===== src/rtl/cpu_ctrl_pkg.sv =====
// Shared definitions for the CPU execution controller: state codes, counter width
// and the print-syscall code used to qualify pause requests.
package cpu_ctrl_pkg;

  typedef enum logic [1:0] {
    ST_RUN  = 2'b00,
    ST_HALT = 2'b01,
    ST_BRK  = 2'b10
  } state_e;

  localparam int          HALT_CNT_W      = 32;
  localparam logic [31:0] PRINT_SYSCALL_V0 = 32'd34;

  // Print syscalls keep running; every other syscall pauses the core.
  function automatic logic is_pause_syscall(input logic syscall, input logic [31:0] v0);
    return syscall && (v0 != PRINT_SYSCALL_V0);
  endfunction

endpackage


===== src/rtl/go_debounce.sv =====
// Resume-button conditioner: two-flop synchronizer, DEB_CYCLES stable-sample
// debouncer and a registered one-cycle pulse on each accepted 0->1 transition.
module go_debounce #(
  parameter int DEB_CYCLES = 16
) (
  input  logic clk,
  input  logic rst,
  input  logic din,
  output logic level,
  output logic rise
);

  localparam int              CNT_W    = (DEB_CYCLES > 1) ? $clog2(DEB_CYCLES) : 1;
  localparam logic [CNT_W-1:0] CNT_LAST = CNT_W'(DEB_CYCLES - 1);

  logic             sync1_q, sync2_q;
  logic             level_q, level_dly_q, rise_q;
  logic [CNT_W-1:0] cnt_q;

  always_ff @(posedge clk or negedge rst) begin
    if (!rst) begin
      sync1_q     <= 1'b0;
      sync2_q     <= 1'b0;
      level_q     <= 1'b0;
      level_dly_q <= 1'b0;
      rise_q      <= 1'b0;
      cnt_q       <= '0;
    end else begin
      sync1_q <= din;
      sync2_q <= sync1_q;
      // Any sample matching the current level restarts the stability count.
      if (sync2_q != level_q) begin
        if (cnt_q == CNT_LAST) begin
          level_q <= sync2_q;
          cnt_q   <= '0;
        end else begin
          cnt_q <= cnt_q + 1'b1;
        end
      end else begin
        cnt_q <= '0;
      end
      level_dly_q <= level_q;
      rise_q      <= level_q & ~level_dly_q;
    end
  end

  assign level = level_q;
  assign rise  = rise_q;

endmodule


===== src/rtl/run_ctrl.sv =====
// Execution controller: derives the PC/regfile enable from syscall pause, resume
// button and optional PC breakpoint (enabled by RUN_CTRL_BREAKPOINT_EN).
module run_ctrl
  import cpu_ctrl_pkg::*;
#(
  parameter int DEB_CYCLES = 16,
  parameter int PC_W       = 32
) (
  input  logic                  clk,
  input  logic                  rst,
  input  logic                  go,
  input  logic                  step,
  input  logic                  pause_req,
  input  logic [PC_W-1:0]       pc,
  input  logic [PC_W-1:0]       bp_addr,
  input  logic                  bp_en,
  output logic                  run,
  output logic [1:0]            state,
  output logic [HALT_CNT_W-1:0] halt_cnt
);

  state_e                  state_q;
  logic [HALT_CNT_W-1:0]   halt_cnt_q, halt_cnt_d;
  logic                    go_level, go_pulse;
  logic                    bp_hit;
  logic                    run_c;
  logic                    unused_ok;

  go_debounce #(
    .DEB_CYCLES(DEB_CYCLES)
  ) u_go_debounce (
    .clk  (clk),
    .rst  (rst),
    .din  (go),
    .level(go_level),
    .rise (go_pulse)
  );

`ifdef RUN_CTRL_BREAKPOINT_EN
  assign bp_hit    = bp_en && (pc == bp_addr);
  assign unused_ok = go_level;
`else
  assign bp_hit    = 1'b0;
  assign unused_ok = ^{go_level, bp_en, bp_addr, pc};
`endif

  // A resume grant ignores pause/breakpoint so the stalled instruction commits.
  always_comb begin
    run_c = 1'b0;
    if (rst) begin
      case (state_q)
        ST_RUN:  run_c = ~pause_req & ~bp_hit;
        default: run_c = go_pulse;
      endcase
    end
  end

  always_ff @(posedge clk or negedge rst) begin
    if (!rst) begin
      state_q <= ST_RUN;
    end else begin
      case (state_q)
        ST_RUN: begin
          if (pause_req)   state_q <= ST_HALT;
          else if (bp_hit) state_q <= ST_BRK;
          else if (step)   state_q <= ST_HALT;
        end
`ifdef RUN_CTRL_BREAKPOINT_EN
        ST_HALT, ST_BRK: begin
`else
        ST_HALT: begin
`endif
          if (go_pulse) state_q <= step ? ST_HALT : ST_RUN;
        end
        default: state_q <= ST_HALT;
      endcase
    end
  end

  always_comb begin
    halt_cnt_d = halt_cnt_q;
    if (!run_c && (halt_cnt_q != {HALT_CNT_W{1'b1}})) halt_cnt_d = halt_cnt_q + 1'b1;
  end

  always_ff @(posedge clk or negedge rst) begin
    if (!rst) halt_cnt_q <= '0;
    else      halt_cnt_q <= halt_cnt_d;
  end

  assign run      = run_c;
  assign state    = state_q;
  assign halt_cnt = halt_cnt_q;

endmodule


===== config.mk =====
export PLATFORM = asap7
export DESIGN_NAME = run_ctrl
export DESIGN_NICKNAME = d
export VERILOG_FILES = /design/src/rtl/cpu_ctrl_pkg.sv /design/src/rtl/go_debounce.sv /design/src/rtl/run_ctrl.sv
export SDC_FILE = /design/constraint.sdc
export NUM_CORES = 1
export LEC_CHECK = 0
export BUFFER_PORTS_ARGS = -buffer_cell BUFx2_ASAP7_75t_R
export CORE_MARGIN = 2
export CORE_UTILIZATION = 45
export CORNER = BC
export DETAILED_ROUTE_END_ITERATION = 10
export GPL_ROUTABILITY_DRIVEN = 0
export PLACE_DENSITY = 0.76
export SETUP_SLACK_MARGIN = 50.0
export SLEW_MARGIN = 10
export SYNTH_ARGS = -nofsm -noshare
export SYNTH_HDL_FRONTEND = slang
export SYNTH_HIERARCHICAL = 1
export SYNTH_MINIMUM_KEEP_SIZE = 0
export SYNTH_SLANG_ARGS = --single-unit

===== constraint.sdc =====
# times in ps, capacitances in fF
create_clock -name clk -period 310 [get_ports clk]
set_clock_uncertainty 5 [all_clocks]
set_input_delay 62 -clock clk [delete_from_list [all_inputs] [get_ports clk]]
set_output_delay 62 -clock clk [all_outputs]
set_load 5 [all_outputs]

# Word level (Yosys, flattened, before mapping)
# Index checks and enable logic that the tools add are counted.
[op_classes]
n_mux = 9
n_eq_ne = 6
n_bitwise = 3
reduce_logical = 5
n_addsub = 2
[ops]
columns = ["op", "count"]
rows = [
  ["adder 32 x 1 -> 32 bit (second input constant)", 1],
  ["!= test 32 bit (second input constant)", 1],
  ["two-way mux 4 bit", 2],
  ["two-way mux 2 bit", 3],
  ["adder 4 x 1 -> 4 bit (second input constant)", 1],
  ["equality test 4 bit (second input constant)", 1],
  ["case mux 2 bit (2 select lines)", 1],
  ["AND reduction 2 bit", 2],
  ["two-way mux 1 bit", 3],
  ["!= test 3 bit (second input constant)", 1],
  ["equality test 2 x 1 -> 1 bit (second input constant)", 1],
  ["zero test 2 bit", 1],
  ["!= test 2 x 1 -> 1 bit (second input constant)", 1],
  ["NOT 1 bit", 2],
  ["bitwise AND 1 bit", 1],
  ["logical AND 1 bit", 1],
  ["zero test 1 bit", 1],
  ["!= test 1 bit", 1],
]
[totals]
ff_bits = 43
wordCells = 33
input_bits = 70
out_inout_bits = 35

# Depth between registers and ports, before layout
[logic_depth]
ltp_word = 5
ltp_mapped = 8
mapped_depth_nobuf = 7

# Cells and area by module
# Netlist, hierarchy kept.
[modules_own_cells]
columns = ["module", "area_per_inst_um2", "cells_per_inst", "instances", "seq_area_each_um2"]
rows = [
  ["run_ctrl", 26.127, 178, 1, 12.510],
  ["go_debounce", 4.972, 27, 1, 3.412],
]

# Worst setup path before layout
# Ideal clock, no wire load.
[synth_timing]
path_type = "register to register"
from = "register halt_cnt_q[2], in the netlist halt_cnt[2]"
to = "register halt_cnt_q[29], in the netlist halt_cnt[29]"
path_buffers = 1
required_ps = 289.5
setup_slack_ps = 75.9
setup_ps = 15.5
path_stages_with_launch = 8
period_less_slack_ps = 234.1
arrival_time_ps = 213.7
cell_sequence = "DFFASRHQNx1 > OR5x1 > OR3x1 > INVx1 > AND4x2 > BUFx6f > AND3x1 > XNOR2x1"
[synth_between]
elab_chain_len = 2
word_cells_on_any_way = 3
cone_classes = "add/sub: 1; eq/ne: 1; reduce/logical: 1"
[synth_lines]
columns = ["item", "line", "rtl"]
rows = [
  ["start: declaration", "run_ctrl.sv:23", "logic [HALT_CNT_W-1:0] halt_cnt_q, halt_cnt_d;"],
  ["start signal: assignment", "run_ctrl.sv:87", "else halt_cnt_q <= halt_cnt_d;"],
  ["branches (longest 2 deep; another with adder 32 x 1 -> 32 bit)", "-", ""],
]
# Parallel ways; which one is timed is not known.
# A chain may end at the register's enable or synchronous reset.

# Worst setup path after layout
[layout_timing]
from = "register halt_cnt_q[4], in the netlist halt_cnt[4]"
to = "register halt_cnt_q[26], in the netlist halt_cnt[26]"
# The elaborated chain is that of the path after synthesis.

==> flow_metrics.env <==
export IMPL_critPathKind="reg2reg"
export IMPL_io_pins=105
export IMPL_syn2layout_area_growth_pct=22.32
export IMPL_grt_max_degree=43
export IMPL_drtPass1Iterations=5
export IMPL_initial_core_util=0.4678
export IMPL_crit_path_max_incr_delay_ps=53
export IMPL_seq_area_um2=15.92
export IMPL_die_x_um=12.31
export IMPL_hold_viol_final=0
export IMPL_finalSetupViolations=0
export IMPL_finalSetupTns_ps=0
export IMPL_start_kind="flip-flop"
export IMPL_max_cap_violations=0
export IMPL_drtIter0Drc=82
export IMPL_totalWireLength_um=573
export IMPL_cts_tree="built"
export IMPL_io_buffers=38
export IMPL_grt_pass1_vias=1934
export IMPL_slew_headroom=0.6975
export IMPL_pre_cts_ws_ps=56.46
export IMPL_rr_endpoint="halt_cnt[26]"
export IMPL_layout_min_cycle_time_ps=255.0
export IMPL_crit_family="simple AND/OR/NAND/NOR gates"
export IMPL_post_drt_wl_per_cell_um=1.628
export IMPL_core_um2=66.48
export IMPL_crit_chain="OR5x1, OR3x1, INVx1, AND4x2, AND3x1, XNOR2x2"
export IMPL_r2r_slack_ps=55
export IMPL_drc_errors=0
export IMPL_numCtsBuffers=5
export IMPL_multi_input_area_um2=12.76
export IMPL_min_from="go"
export IMPL_nFillCells=380
export IMPL_async_flop_share=1.000
export IMPL_ir_worst_vdd_mv=3.116
export IMPL_hold_path_depth=1
export IMPL_synth_area_leaders="DFFASRHQNx1, XNOR2x2, INVx1"
export IMPL_synth_top_area_cell="DFFASRHQNx1"
export IMPL_ys_top_cells_by_count="DFFASRHQNx1, INVx1, OR3x1, XNOR2x2, OR4x1"
export IMPL_slew_viol_final=0
export IMPL_synthesis_area_um2=31.10
export IMPL_num_rows=30
export IMPL_ys_seq_elements=42
export IMPL_clk_latency_ps=42
export IMPL_arrival_ps=278
export IMPL_path_buf_inv=1
export IMPL_hold_path_class="in2reg"
export IMPL_setup_ws_ps=55.04
export IMPL_status="complete, no violations"
export IMPL_timing_rr_start="halt_cnt[4]"
export IMPL_netlist_area_leader_share=0.5120
export IMPL_synth_most_common_cell="DFFASRHQNx1"
export IMPL_avgViaCountPerCell=5.866
export IMPL_ctsHoldBuffers=0
export IMPL_num_antenna_cells=0
export IMPL_crit_fanout=14
export IMPL_grt_use_total=0.04790
export IMPL_synth_flop_cell="DFFASRHQNx1"
export IMPL_crit_required_ps=333
export IMPL_clock_fmax_mhz=3922
export IMPL_hpwl_um=447.7
export IMPL_grt_pass1_wl_um=943
export IMPL_clock_sinks=42
export IMPL_die_y_um=12.31
export IMPL_cts_buffer_depth=2
export IMPL_grt_overflow_total=0
export IMPL_crit_slowest_cell="DFFASRHQNx1"
export IMPL_synth_cells=205
export IMPL_cts_root_buffer="BUFx2"
export IMPL_synth_cell_type_count=27
export IMPL_ys_seq_area_frac=0.5120
export IMPL_tightestPinTransition_ps=96.79
export IMPL_nNetsFinal=361
export IMPL_drive_above_1_share=0.3082
export IMPL_critPathCaptureType="flip-flop"
export IMPL_vias=2065
export IMPL_ant_nets=0
export IMPL_powerDensity_nw_per_um2=15070
export IMPL_path_clk_slew_ps=31
export IMPL_cts_resized=0
export IMPL_min_period_over_period=0.8225
export IMPL_leakage_uw=0.02110
export IMPL_postSynthAreaPerCell_um2=0.1517
export IMPL_grt_setup_unrepaired="yes"
export IMPL_rr_worst_depth=6
export IMPL_die_area_um2=151.6
export IMPL_whs_endpoint="u_go_debounce/sync1_q"
export IMPL_htreeDepth=2
export IMPL_yosys_warnings=33
worst register-to-register path, delay by kind of cell, from the launching register on:
kind / cells / stage delay [ps]
DFF: 1 / 53
xor gates and xnor gates: 1 / 23
and+or+nand+nor: 4 / 153
buffers and inverters: 1 / 9
how the worst max path moves through the flow:
| stage | slack [ps] | startpoint | endpoint | cells past startpoint |
|---|---|---|---|---|
| floorplan | 76 | halt_cnt[2] | halt_cnt[29] | 7 |
| global placement | 60 | halt_cnt[2] | halt_cnt[18] | 6 |
| detailed placement | 56 | halt_cnt[2] | halt_cnt[26] | 6 |
| CTS | 52 | halt_cnt[2] | halt_cnt[26] | 6 |
| global route | 50 | halt_cnt[4] | halt_cnt[26] | 6 |
| finish | 55 | halt_cnt[4] | halt_cnt[26] | 6 |
state kept, by name, indices dropped and copies added (netlist names):
| signal | count |
|---|---|
| halt_cnt | 32 |
| state | 1 |
| u_go_debounce/cnt_q | 4 |
| u_go_debounce/level | 1 |
| u_go_debounce/level_dly_q | 1 |
| u_go_debounce/rise | 1 |
| u_go_debounce/sync1_q | 1 |
| u_go_debounce/sync2_q | 1 |
through the flow:
step           hold WS, ps  cell area (µm²)  total power [µW]  std cells    util
2_1_floorplan        25.83            32.85             412.8        245       -
3_3_place_gp         26.14            37.08             460.3        340  0.5577
3_5_place_dp         26.05            37.08             463.5        340  0.5577
4_1_cts              11.25            37.69             560.4        348  0.5669
5_1_grt              8.720            38.04             591.3        352  0.5721
6_report             11.30            38.04             573.1        352  0.5721
where the power goes:
part           leakage (µW)  internal, µW  switching, µW
registers           0.00508           215           32.2
logic                0.0156           104            120
clock network      0.000397          28.3           73.2
area by class of cell:
type,count,share of cell area
Tie cell,43,0.04944
Multi-Input combinational cell,113,0.3354
Timing Repair Buffer,43,0.08432
Tap cell,60,0.04599
Clock inverter,3,0.006516
Inverter,43,0.05021
Sequential cell,42,0.4186
Clock buffer,5,0.009582
kinds of logic (layout without fill, tap and decap cells):
kind of cell,count (synthesis),in the layout,share of synthesized area
XOR/XNOR,22,22,0.1167
buffers and inverters,47,94,0.07361
AO/OA/AOI/OAI,16,16,0.05485
other,3,43,0.004219
AND/OR/NAND/NOR,75,75,0.2386
flip-flops,42,42,0.5120
timing repair:
item | CTS | global route
endpoints found under the hold margin | 0 | 0
setup buffers | 0 | 4
endpoints found under the setup margin | 0 | 4
placed cells by master (no fill, tap or decap), drive strengths merged:
cell       count
NOR2           8
OR5            8
BUF           48
AND2           7
AO21           3
NAND2          4
OR3           13
OA21           5
OAI21          2
OR2            6
TIEHI         42
AOI21          6
XOR2           2
XNOR2         20
AND4           5
INV           46
AND3          10
TIELO          1
NOR3           2
OR4           12
DFFASRHQN     42
layer usage:
layer  vias to the layer above  track usage  routed length, µm
M6                           0            0                  0
M3                         107      0.09479                283
M4                          22      0.02315                 61
M2                        1157       0.1051                216
M1                         779            -                  -
M5                           0      0.01078                 12
M7                           -            0                  0
Note: power is estimated with default switching activity, not from simulation.
